### src/rtl/mem_port_arbiter.sv
// Two-requester arbiter in front of a single-ported memory: one access at a time, reads return via per-requester rdata.
// Optional round-robin tie breaking is enabled by defining ARB_ROUND_ROBIN_EN; otherwise requester 0 wins ties.
module mem_port_arbiter #(
    parameter int n = 8
) (
    input  logic         clk,
    input  logic         reset,
    input  logic         req0,
    input  logic         req1,
    input  logic         we0,
    input  logic         we1,
    input  logic [n-1:0] addr0,
    input  logic [n-1:0] addr1,
    input  logic [n-1:0] wdata0,
    input  logic [n-1:0] wdata1,
    output logic         gnt0,
    output logic         gnt1,
    output logic [n-1:0] rdata0,
    output logic [n-1:0] rdata1,
    output logic         rvalid0,
    output logic         rvalid1,
    output logic [n-1:0] mem_wr_data,
    output logic [n-1:0] mem_wr_addr,
    output logic         mem_wr_en,
    output logic [n-1:0] mem_rd_addr,
    input  logic [n-1:0] mem_rd_data
);

    typedef enum logic [1:0] {
        ST_IDLE = 2'd0,
        ST_XFER = 2'd1,
        ST_RESP = 2'd2
    } state_t;

    state_t       r_state;
    state_t       w_nextState;
    logic         r_owner;
    logic         r_we;
    logic [n-1:0] r_addr;
    logic [n-1:0] r_wdata;
    logic [n-1:0] r_rdata0;
    logic [n-1:0] r_rdata1;
    logic         r_gnt0;
    logic         r_gnt1;
    logic         r_rvalid0;
    logic         r_rvalid1;
    logic         r_memWrEn;
    logic         w_start;
    logic         w_winner;
    logic         w_nextOwner;
    logic         w_nextWe;

    assign w_start = req0 | req1;

`ifdef ARB_ROUND_ROBIN_EN
    logic r_lastOwner;

    assign w_winner = (req0 && req1) ? ~r_lastOwner : req1;

    always_ff @(posedge clk or negedge reset) begin
        if (!reset) begin
            r_lastOwner <= 1'b1;
        end else if (r_state == ST_IDLE && w_start) begin
            r_lastOwner <= w_winner;
        end
    end
`else
    assign w_winner = ~req0;
`endif

    always_ff @(posedge clk or negedge reset) begin
        if (!reset) begin
            r_state <= ST_IDLE;
        end else begin
            r_state <= w_nextState;
        end
    end

    always_comb begin
        w_nextState = r_state;
        w_nextOwner = r_owner;
        w_nextWe    = r_we;
        case (r_state)
            ST_IDLE: begin
                if (w_start) begin
                    w_nextState = ST_XFER;
                    w_nextOwner = w_winner;
                    w_nextWe    = w_winner ? we1 : we0;
                end
            end
            ST_XFER: w_nextState = r_we ? ST_IDLE : ST_RESP;
            ST_RESP: w_nextState = ST_IDLE;
            default: w_nextState = ST_IDLE;
        endcase
    end

    // Request fields are captured once at arbitration so requesters may change them after gnt
    always_ff @(posedge clk or negedge reset) begin
        if (!reset) begin
            r_owner  <= 1'b0;
            r_we     <= 1'b0;
            r_addr   <= '0;
            r_wdata  <= '0;
            r_rdata0 <= '0;
            r_rdata1 <= '0;
        end else begin
            if (r_state == ST_IDLE && w_start) begin
                r_owner <= w_winner;
                r_we    <= w_winner ? we1 : we0;
                r_addr  <= w_winner ? addr1 : addr0;
                r_wdata <= w_winner ? wdata1 : wdata0;
            end
            if (r_state == ST_XFER && !r_we) begin
                if (r_owner) begin
                    r_rdata1 <= mem_rd_data;
                end else begin
                    r_rdata0 <= mem_rd_data;
                end
            end
        end
    end

    // Strobes come straight from flops, decoded one cycle early from the next state
    always_ff @(posedge clk or negedge reset) begin
        if (!reset) begin
            r_gnt0    <= 1'b0;
            r_gnt1    <= 1'b0;
            r_rvalid0 <= 1'b0;
            r_rvalid1 <= 1'b0;
            r_memWrEn <= 1'b0;
        end else begin
            r_gnt0    <= (w_nextState == ST_XFER) && !w_nextOwner;
            r_gnt1    <= (w_nextState == ST_XFER) &&  w_nextOwner;
            r_rvalid0 <= (w_nextState == ST_RESP) && !w_nextOwner;
            r_rvalid1 <= (w_nextState == ST_RESP) &&  w_nextOwner;
            r_memWrEn <= (w_nextState == ST_XFER) &&  w_nextWe;
        end
    end

    assign gnt0        = r_gnt0;
    assign gnt1        = r_gnt1;
    assign rvalid0     = r_rvalid0;
    assign rvalid1     = r_rvalid1;
    assign rdata0      = r_rdata0;
    assign rdata1      = r_rdata1;
    assign mem_wr_en   = r_memWrEn;
    assign mem_wr_addr = r_addr;
    assign mem_wr_data = r_wdata;
    assign mem_rd_addr = r_addr;

endmodule

### config.mk
export PLATFORM = asap7
export DESIGN_NAME = mem_port_arbiter
export DESIGN_NICKNAME = d
export VERILOG_FILES = /design/src/rtl/mem_port_arbiter.sv
export SDC_FILE = /design/constraint.sdc
export NUM_CORES = 1
export LEC_CHECK = 0
export BUFFER_PORTS_ARGS = -buffer_cell BUFx2_ASAP7_75t_R
export CORE_MARGIN = 1
export CORE_UTILIZATION = 50
export CORNER = WC
export DETAILED_ROUTE_END_ITERATION = 10
export GPL_TIMING_DRIVEN = 0
export PLACE_DENSITY = 0.8
export SYNTH_ARGS = -nofsm -noshare
export SYNTH_HDL_FRONTEND = slang
export SYNTH_SLANG_ARGS = --single-unit
### constraint.sdc
# times in ps, capacitances in fF
create_clock -name clk -period 452 [get_ports clk]
set_clock_uncertainty 20 [all_clocks]
set_input_delay 22.6 -clock clk [delete_from_list [all_inputs] [get_ports clk]]
set_output_delay 22.6 -clock clk [all_outputs]
set_load 1 [all_outputs]
=== Word level (Yosys, flattened, before mapping) ===
Cells that the tools add are included.

* Flip-flop bits (word level): 41
* Input port bits: 46
* Output and inout bits: 45
* Logic and storage cells: 40

* Equality and inequality tests: 3
* Muxes and demuxes: 10
* Bitwise logic cells: 3
* Reduce and logical (&&, ||, !) cells: 12

{| class="wikitable"
|+ Operators with widths
! operator !! number
|-
| two-way mux 8 bit || 2
|-
| logical AND 1 bit || 7
|-
| two-way mux 1 bit || 5
|-
| == test 2 x 1 -> 1 bit (second input constant) || 2
|-
| two-way mux 2 bit || 2
|-
| case mux 2 bit (2 select lines) || 1
|-
| AND reduction 2 bit || 2
|-
| == test 2 bit (second input constant) || 1
|-
| zero test 1 bit || 2
|-
| zero test 2 bit || 1
|-
| inverter 1 bit || 2
|-
| OR 1 bit || 1
|}

=== Logic depth before layout (Yosys ltp) ===
Gate-level depths: netlist of the first run.

* Word-level depth: 5
* Depth in mapped cells: 6
* Gate-level depth less buffers: 5

=== Least setup slack after synthesis of the first run ===
Ideal clock, no wire load.

* Path kind: register to register
* Start point: register r_state[0]
* End point: register r_addr[4], in the netlist mem_rd_addr[4]
* Setup time: 37.9 ps
* Arrival time: 336.7 ps
* Data required time: 394.1 ps
* Path slack: 57.4 ps
* Cell stages (with the launch flop): 7
* Path buffers: 1
* Clock period less this slack: 394.6 ps
* Path through: DFFASRHQNx1 -> AND2x2 -> OAI21x1 -> INVx4 -> BUFx6f -> OA211x2 -> AOI21x1

* Longest elaborated chain between the ends: 2

{| class="wikitable"
|+ Ends and longest elaborated chain
! item !! RTL line !! source
|-
| start, declared || 35 || <nowiki>state_t r_state;</nowiki>
|-
| start signal, assigned || 75 || <nowiki>r_state <= w_nextState;</nowiki>
|-
| zero test 2 bit || 107 || <nowiki>if (r_state == ST_IDLE && w_start) begin</nowiki>
|-
| logical AND 1 bit || 107 ||
|-
| end signal, assigned || 110 || <nowiki>r_addr <= w_winner ? addr1 : addr0;</nowiki>
|-
| end, declared || 39 || <nowiki>logic [n-1:0] r_addr;</nowiki>
|}

No other way between the ends.
A chain may end at the register's enable or synchronous reset.

=== Final worst setup path of the first run ===
* Start point: register r_state[0]
* End point: register r_wdata[5], in the netlist mem_wr_data[5]

* Longest elaborated chain between the ends: 2

{| class="wikitable"
|+ Ends and longest elaborated chain
! item !! RTL line !! source
|-
| zero test 2 bit || 107 ||
|-
| logical AND 1 bit || 107 ||
|-
| end signal, assigned || 111 || <nowiki>r_wdata <= w_winner ? wdata1 : wdata0;</nowiki>
|-
| end, declared || 40 || <nowiki>logic [n-1:0] r_wdata;</nowiki>
|}

No other way between the ends.

==> results of run 1 <==
## what timing repair did
action,4_1_cts,5_1_grt
endpoints found under the hold margin,78,0
hold buffers,94,0
setup endpoints to repair,0,1
setup buffers,0,2
## report_power, final
group	switching [mW]	leakage, nW	internal (mW)
Sequential	0.0222	97.7	0.139
Clock	0.0260	14.1	0.0250
Combinational	0.108	338	0.118
Total	0.156	450	0.282
## synth_stat cells
cell type	count	share of area
NAND2x1	17	0.051
AND2x2	5	0.015
AND3x1	9	0.027
OA21x2	2	0.0069
INVx4	1	0.0030
AND4x1	8	0.028
DFFASRHQNx1	41	0.53
BUFx6f	2	0.0099
AOI21x1	18	0.071
OR2x2	1	0.0030
INVx1	61	0.091
NOR2x1	2	0.0060
OA211x2	16	0.064
AO21x1	16	0.048
TIEHIx1	1	0.0015
BUFx2	16	0.040
OAI21x1	1	0.0040
OR4x1	1	0.0035
## worst max path at each step
stage	endpoint	slack [ps]	cells past startpoint
after floorplan	mem_rd_addr[4]$_DFFE_PN0P_	57	6
after global placement	mem_rd_addr[2]$_DFFE_PN0P_	30	6
after detailed placement	mem_rd_addr[2]$_DFFE_PN0P_	27	6
after CTS	mem_wr_data[5]$_DFFE_PN0P_	3	7
after global routing	mem_wr_data[5]$_DFFE_PN0P_	34	7
final	mem_wr_data[5]$_DFFE_PN0P_	41	7
## cell families after synthesis
logic type | after synthesis | synth area share
AO/OA/AOI/OAI | 53 | 0.194
buffers and inverters | 80 | 0.143
flip-flops | 41 | 0.529
other | 1 | 0.00149
AND/OR/NAND/NOR | 43 | 0.133
## worst max-delay path: cells and delay by family, from the launching register on
kind,cells,cell delay (ps)
buffers and inverters,3,90
AO/OA/AOI/OAI,3,99
flip-flops,1,126
AND/OR/NAND/NOR,1,54
## state kept, by name, indices dropped and copies added, names as in the netlist
name / cells
gnt0: 1
gnt1: 1
mem_rd_addr: 8
mem_wr_data: 8
mem_wr_en: 1
r_owner: 1
r_state: 2
r_we: 1
rdata0: 8
rdata1: 8
rvalid0: 1
rvalid1: 1
## cell type report
type | count | area [um2]
flip-flops and latches | 41 | 15.5
repair buffers | 185 | 13.6
plain buffers | 18 | 1.46
tie cells | 41 | 1.79
well taps | 56 | 1.63
multi-input cells | 96 | 9.58
clock buffers | 8 | 0.846
inverters | 62 | 2.76
fillers | 247 | 10.4
## routing by layer
metal	up-vias	wire [um]
M1	1091	-
M2	1413	216
M3	210	409
M4	48	105
M5	0	43
M6	0	0
M7	-	0
==> flow_metrics.env, run 1 <==
export IMPL_critPathMaxStageDelay_ps=126
export IMPL_drc=0
export IMPL_path_max_fanout=10
export IMPL_cts_sinks=41
export IMPL_r2r_start="r_state[0]$_DFF_PN0_"
export IMPL_final_cell_mix="BUFx2, INVx1, DFFASRHQNx1, TIEHIx1, AOI21x1"
export IMPL_fin_cells=507
export IMPL_place_congestion=0.543
export IMPL_io_buffers=89
export IMPL_worstMarginPinSlew_ps=103
export IMPL_endpoint_kind="flop"
export IMPL_vdd_drop_max_v=0.00275
export IMPL_holdWs_ps=7.69
export IMPL_grt_pass1_vias=2809
export IMPL_hold_path_class="input port to flop"
export IMPL_crit_chain="AND2x2 -> OAI21x1 -> INVx4 -> OA211x2 -> BUFx2 -> AOI21x1 -> BUFx2"
export IMPL_routedWlPerCell_um=1.53
export IMPL_fin_util=0.819
export IMPL_whs_path_depth=4
export IMPL_cts_tree="done"
export IMPL_h_tree_depth=2
export IMPL_core_area_um2=57.6
export IMPL_drtIter0Drc=30
export IMPL_finalPower_uw=438
export IMPL_syn_area_um2=29.4
export IMPL_rsz0062_at_grt="false"
export IMPL_avgViaCountPerCell=5.45
export IMPL_grtUsageTotal=0.108
export IMPL_clkLatencyLatePin_ps=79
export IMPL_p_leak_nw=450
export IMPL_maxSlewViolCount=0
export IMPL_grt_util_m2=0.187
export IMPL_crit_type="flop to flop"
export IMPL_avgSynthCellArea_um2=0.135
export IMPL_worst_slack_ps=41.5
export IMPL_max_freq_mhz=2440
export IMPL_dpl_cell_count=403
export IMPL_vias=2762
export IMPL_period_minus_slack_ps=411
export IMPL_grt_pass1_wl_um=1250
export IMPL_placed_cell_area_um2=39.2
export IMPL_grt_use_m3=0.250
export IMPL_run_status="complete, no violations"
export IMPL_dp_hpwl_um=472
export IMPL_boundaryPins=91
export IMPL_reg2reg_to="mem_wr_data[5]$_DFFE_PN0P_"
export IMPL_setup_viol=0
export IMPL_root_buffer="BUFx2"
export IMPL_cpMostUsedCell="BUFx2"
export IMPL_hold_viol_final=0
export IMPL_cp_required_ps=491
export IMPL_die_area_um2=93.4
export IMPL_final_common_cell="BUFx2"
export IMPL_die_height_um=9.67
export IMPL_critPathLaunch="r_state[0]$_DFF_PN0_"
export IMPL_stdcell_area_um2=47.2
export IMPL_worstPathArrival_ps=449
export IMPL_cp_slowest_cell="DFFASRHQNx1"
export IMPL_p_per_area_mw_per_mm2=9290
export IMPL_ys_seq_area_frac=0.529
export IMPL_yosysWarnings=1
export IMPL_hp_start="mem_rd_data[0]"
export IMPL_use_m4=0.0494
export IMPL_drtPass1Iterations=3
export IMPL_top_usage_layer="M3"
export IMPL_ant_nets=0
export IMPL_nets=496
export IMPL_grt_overflow_total=0
export IMPL_antenna_cells=0
export IMPL_grt_start_max_net_pins=42
export IMPL_hold_end="rdata1[0]$_DFFE_PN0P_"
export IMPL_ys_ff_latch=41
export IMPL_drive_gt1_frac=0.523
export IMPL_cts_made_buffers=5
export IMPL_cts_buffer_depth=2
export IMPL_clk_pin_slew_ps=56
export IMPL_rows=28
export IMPL_tns_ps=0
export IMPL_dp_slack_ps=26.7
export IMPL_cap_viol_max_count=0
export IMPL_die_w_um=9.67
export IMPL_area_growth_pct=60.5
export IMPL_synth_cell_types=18
export IMPL_synthesis_instances=218
export IMPL_rrSetupSlack_ps=41
export IMPL_start_util=0.510
export IMPL_r2r_cells=7
export IMPL_fin_crit_sh=0.908
export IMPL_critPathLaunchType="flop"
export IMPL_finalWirelength_um=774
export IMPL_relSlewSlack=0.678
Note: power is estimated with default switching activity, not from simulation.
==> run 2, diff against run 1 <==
CORE_ASPECT_RATIO = 1.5   (was not set)
==> run 2 against run 1 <==
  * Register-to-register slack worse by 27 ps
  * Critical path depth down 1
  * Largest power group unchanged
  * Count of clock-buffer cells in the layout decreased by 1
  * Final area barely moved
  * Sequential power hardly changed
  * Global-route usage down 0.26 points
  * Flip-flop and latch count stayed put
  * Final cell count grew 2.0%
  * Die area grew 0.67%
==> flow_metrics.env, run 2 (same netlist as run 1, synthesis figures left out) <==
export IMPL_run_status="complete, no violations"
export IMPL_routedWlPerCell_um=1.49
export IMPL_die_height_um=11.4
export IMPL_final_common_cell="BUFx2"
export IMPL_grt_overflow_total=0
export IMPL_boundaryPins=91
export IMPL_cts_tree="done"
export IMPL_drtPass1Iterations=5
export IMPL_relSlewSlack=0.508
export IMPL_drtIter0Drc=68
export IMPL_start_util=0.515
export IMPL_period_minus_slack_ps=438
export IMPL_wl_m3_um=421
export IMPL_io_buffers=89
export IMPL_clkLatencyLatePin_ps=80
export IMPL_fin_cells=517
export IMPL_die_w_um=8.26
export IMPL_grtUsageTotal=0.106
export IMPL_rsz0062_at_grt="false"
export IMPL_maxSlewViolCount=0
export IMPL_worst_slack_ps=14.0
export IMPL_rows=34
export IMPL_p_per_area_mw_per_mm2=9020
export IMPL_dpl_cell_count=415
export IMPL_root_buffer="BUFx2"
export IMPL_critPathLaunchType="flop"
export IMPL_area_growth_pct=60.7
export IMPL_worstPathArrival_ps=468
export IMPL_cts_made_buffers=5
export IMPL_finalWirelength_um=771
export IMPL_hold_viol_final=0
export IMPL_place_congestion=0.552
export IMPL_tns_ps=0
export IMPL_fin_crit_sh=0.969
export IMPL_dp_slack_ps=27.4
export IMPL_max_freq_mhz=2280
export IMPL_setup_viol=0
export IMPL_dp_hpwl_um=482
export IMPL_cap_viol_max_count=0
export IMPL_m4_length_um=80
export IMPL_endpoint_kind="flop"
export IMPL_p_leak_nw=444
export IMPL_h_tree_depth=2
export IMPL_hold_path_class="input port to async pin"
export IMPL_holdWs_ps=3.17
export IMPL_seqCellArea_um2=15.5
export IMPL_grt_start_max_net_pins=42
export IMPL_grt_pass1_wl_um=1240
export IMPL_crit_type="flop to flop"
export IMPL_final_cell_mix="BUFx2, INVx1, DFFASRHQNx1, TIEHIx1, AOI21x1"
export IMPL_n_fill_cell=268
export IMPL_ant_nets=0
export IMPL_path_max_fanout=10
export IMPL_nets=494
export IMPL_multi_input_area_um2=9.58
export IMPL_clk_pin_slew_ps=57
export IMPL_postCtsSetupBuffers=0
export IMPL_cp_required_ps=483
export IMPL_wl_m2_um=224
export IMPL_vias=2809
export IMPL_cts_buffer_depth=2
export IMPL_cts_sinks=41
export IMPL_antenna_cells=0
export IMPL_drive_gt1_frac=0.521
export IMPL_grt_pass1_vias=2803
export IMPL_vdd_drop_max_v=0.00199
export IMPL_avgViaCountPerCell=5.43
export IMPL_drc=0
export IMPL_worstMarginPinSlew_ps=158
export IMPL_core_area_um2=57.0
export IMPL_cts_hold_buf=93
export IMPL_die_area_um2=94.0
==> run 2: cell types whose count changed in the layout (fill, tap and decap cells not counted), sizes merged <==
cell	delta
INV	+1
BUF	-3
==> run 2: critical path, cell delays in order (launching register included) <==
cell and delay, ps:
DFFASRHQNx1 126, AND2x2 53, OAI21x1 45, INVx4 44, BUFx6f 42, OA211x2 57
AOI21x1 20
==> run 2: path summary, 6_finish.rpt <==
| path | start | to | depth (start not counted) | slack [ps] |
|---|---|---|---|---|
| min | reset | rdata1[6]$_DFFE_PN0P_ | 5 | 3 |
| max in group asynchronous | reset | rdata0[3]$_DFFE_PN0P_ | 5 | 357 |
| max | r_state[0]$_DFF_PN0_ | mem_rd_addr[5]$_DFFE_PN0P_ | 6 | 14 |
| min in group clk | req1 | r_owner$_DFFE_PN0P_ | 5 | 8 |
| max reg2reg | r_state[0]$_DFF_PN0_ | mem_rd_addr[5]$_DFFE_PN0P_ | 6 | 14 |
| min reg2reg | mem_rd_addr[4]$_DFFE_PN0P_ | mem_rd_addr[4]$_DFFE_PN0P_ | 1 | 63 |
==> run 2: layout make-up <==
cell class | count | share of cell area
buffer | 18 | 0.0309
clock buffer | 7 | 0.0130
clock inverter | 1 | 0.00154
inverter | 62 | 0.0584
multi-input combinational | 96 | 0.203
sequential | 41 | 0.329
tap | 68 | 0.0420
tie | 41 | 0.0380
timing repair buffer | 183 | 0.284
==> run 2: where the power goes <==
part | internal, mW | switching, mW
sequential | 0.139 | 0.0220
clock | 0.0171 | 0.0264
combinational | 0.114 | 0.106
==> run 2: per-stage QoR <==
step           total power [mW]  area [um2]   util
2_1_floorplan             0.297        31.1      -
5_1_grt                   0.442        47.2  0.828
3_3_place_gp              0.364        39.6  0.695
4_1_cts                   0.424        47.1  0.827
6_report                  0.426        47.2  0.828
3_5_place_dp              0.367        39.6  0.695
==> run 2: per-layer routing <==
metal / global-route usage / share of wire / up-vias
M5: 0.0440 / 0.058 / 0
M7: 0 / 0 / -
M4: 0.0401 / 0.10 / 63
M6: 0 / 0 / 0
M1: - / - / 1087
M2: 0.180 / 0.29 / 1466
M3: 0.249 / 0.55 / 193
==> run 3, diff against run 2 <==
CAP_MARGIN = 20   (was not set)
CORE_MARGIN = not set   (was 1)
CTS_BUF_LIST = BUFx8_ASAP7_75t_R   (was not set)
==> run 3 against run 2 <==
  * Setup slack better by 13 ps
  * Combinational power is 4% lower
  * Die area unchanged
  * Non-clock buffer count is 48 lower
  * First-iteration DRC count shrank 28%
  * Sequential power barely moved
  * Maximum frequency is 3.1% higher
  * Via count is 13% lower
  * Worst hold slack worse by 2.1 ps
==> flow_metrics.env, run 3 (same netlist as run 1, synthesis figures left out) <==
export IMPL_period_minus_slack_ps=425
export IMPL_grtUsageTotal=0.0917
export IMPL_ant_nets=0
export IMPL_tns_ps=0
export IMPL_drtPass1Iterations=4
export IMPL_routedWlPerCell_um=1.39
export IMPL_cap_viol_max_count=0
export IMPL_wl_m3_um=346
export IMPL_place_congestion=0.552
export IMPL_finalPower_uw=438
export IMPL_die_height_um=11.4
export IMPL_cts_sinks=41
export IMPL_cts_made_buffers=5
export IMPL_critPathLaunchType="flop"
export IMPL_n_fill_cell=306
export IMPL_root_buffer="BUFx8"
export IMPL_fin_crit_sh=0.940
export IMPL_final_cell_mix="BUFx2, INVx1, DFFASRHQNx1, TIEHIx1, AOI21x1"
export IMPL_core_area_um2=57.0
export IMPL_antenna_cells=0
export IMPL_crit_type="flop to flop"
export IMPL_setup_viol=0
export IMPL_cts_hold_buf=46
export IMPL_rows=34
export IMPL_m4_length_um=73
export IMPL_path_max_fanout=10
export IMPL_p_leak_nw=407
export IMPL_run_status="complete, no violations"
export IMPL_grt_overflow_total=0
export IMPL_clkLatencyLatePin_ps=67
export IMPL_crit_chain="AND2x2 -> OAI21x1 -> INVx4 -> BUFx6f -> OA211x2 -> AOI21x1"
export IMPL_vias=2442
export IMPL_cp_slowest_cell="DFFASRHQNx1"
export IMPL_boundaryPins=91
export IMPL_avgViaCountPerCell=5.21
export IMPL_grt_pass1_vias=2511
export IMPL_dp_hpwl_um=482
export IMPL_grt_pass1_wl_um=1080
export IMPL_maxSlewViolCount=0
export IMPL_grt_start_max_net_pins=42
export IMPL_vdd_drop_max_v=0.00236
export IMPL_io_buffers=89
export IMPL_worstMarginPinSlew_ps=266
export IMPL_endpoint_kind="flop"
export IMPL_cp_required_ps=468
export IMPL_relSlewSlack=0.169
export IMPL_nets=446
export IMPL_start_util=0.515
export IMPL_hold_path_class="input port to flop"
export IMPL_rsz0062_at_grt="false"
export IMPL_drc=0
export IMPL_worstPathArrival_ps=441
export IMPL_area_growth_pct=50.2
export IMPL_hold_viol_final=0
export IMPL_cts_buffer_depth=2
export IMPL_p_per_area_mw_per_mm2=9930
export IMPL_drtIter0Drc=49
export IMPL_die_area_um2=94.0
export IMPL_clk_pin_slew_ps=23
export IMPL_rrSetupSlack_ps=27
export IMPL_wl_m2_um=195
export IMPL_drive_gt1_frac=0.461
export IMPL_finalWirelength_um=651
export IMPL_h_tree_depth=2
export IMPL_cts_tree="done"
export IMPL_max_freq_mhz=2350
export IMPL_postCtsSetupBuffers=0
export IMPL_postCtsResizedCells=0
export IMPL_die_w_um=8.26
export IMPL_final_common_cell="BUFx2"
export IMPL_critPathMaxStageDelay_ps=114
-- run 3: cell types whose count changed in the layout (fill, tap and decap cells not counted) --
cell	change
INVx1	+1
BUFx6f	-1
BUFx2	-53
BUFx8	+5
-- run 3: critical path, delay by kind of cell (launching register included) --
kind | cells | cell delay [ps]
compound gates | 3 | 121
flops | 1 | 114
buf+inv | 2 | 83
simple gates | 1 | 53
-- run 3: stage by stage --
stage / std cells / area (um2) / util / worst slack, ps / hold WS [ps]
final: 469 / 44.1 / 0.774 / 27.2 / 1.02
after global routing: 469 / 44.1 / 0.774 / 16.9 / 5.48
after CTS: 469 / 44.1 / 0.774 / 26.9 / 0.609
after detailed placement: 415 / 39.6 / 0.695 / 27.4 / 41.3
after global placement: 415 / 39.6 / 0.695 / 25.9 / 40.2
after floorplan: 258 / 31.1 / - / 57.4 / -25.6
-- run 3: final timing paths --
path                                         endpoint                  startpoint  depth (start not counted)
setup / recovery           mem_rd_addr[2]$_DFFE_PN0P_        r_state[0]$_DFF_PN0_                          6
setup reg to reg           mem_rd_addr[2]$_DFFE_PN0P_        r_state[0]$_DFF_PN0_                          6
min in group asynchronous       rdata1[6]$_DFFE_PN0P_                       reset                          2
max in group asynchronous       rdata0[0]$_DFFE_PN0P_                       reset                          2
hold / removal                    r_owner$_DFFE_PN0P_                        req1                          4
hold reg to reg            mem_rd_addr[6]$_DFFE_PN0P_  mem_rd_addr[6]$_DFFE_PN0P_                          1
-- run 3: area by class of cell --
class | instances | area (um2) | share of cell area
sequential | 41 | 15.5 | 0.352
timing repair buffer | 135 | 9.84 | 0.223
multi-input combinational | 96 | 9.58 | 0.217
inverter | 62 | 2.76 | 0.0625
tap | 68 | 1.98 | 0.0449
tie | 41 | 1.79 | 0.0406
buffer | 18 | 1.46 | 0.0330
clock buffer | 6 | 1.05 | 0.0238
clock inverter | 2 | 0.117 | 0.00264
-- run 3: report_power, final --
group	switching (mW)	internal [mW]	total (mW)
combinational	0.103	0.110	0.213
sequential	0.0212	0.140	0.161
clock	0.0272	0.0362	0.0635
-- run 3: routing by layer --
| layer | global-route usage | vias up | share of wire |
|---|---|---|---|
| M1 | - | 991 | - |
| M2 | 0.163 | 1249 | 0.30 |
| M3 | 0.207 | 152 | 0.53 |
| M4 | 0.0405 | 50 | 0.11 |
| M5 | 0.0360 | 0 | 0.055 |
| M6 | 0 | 0 | 0 |
| M7 | 0 | - | 0 |
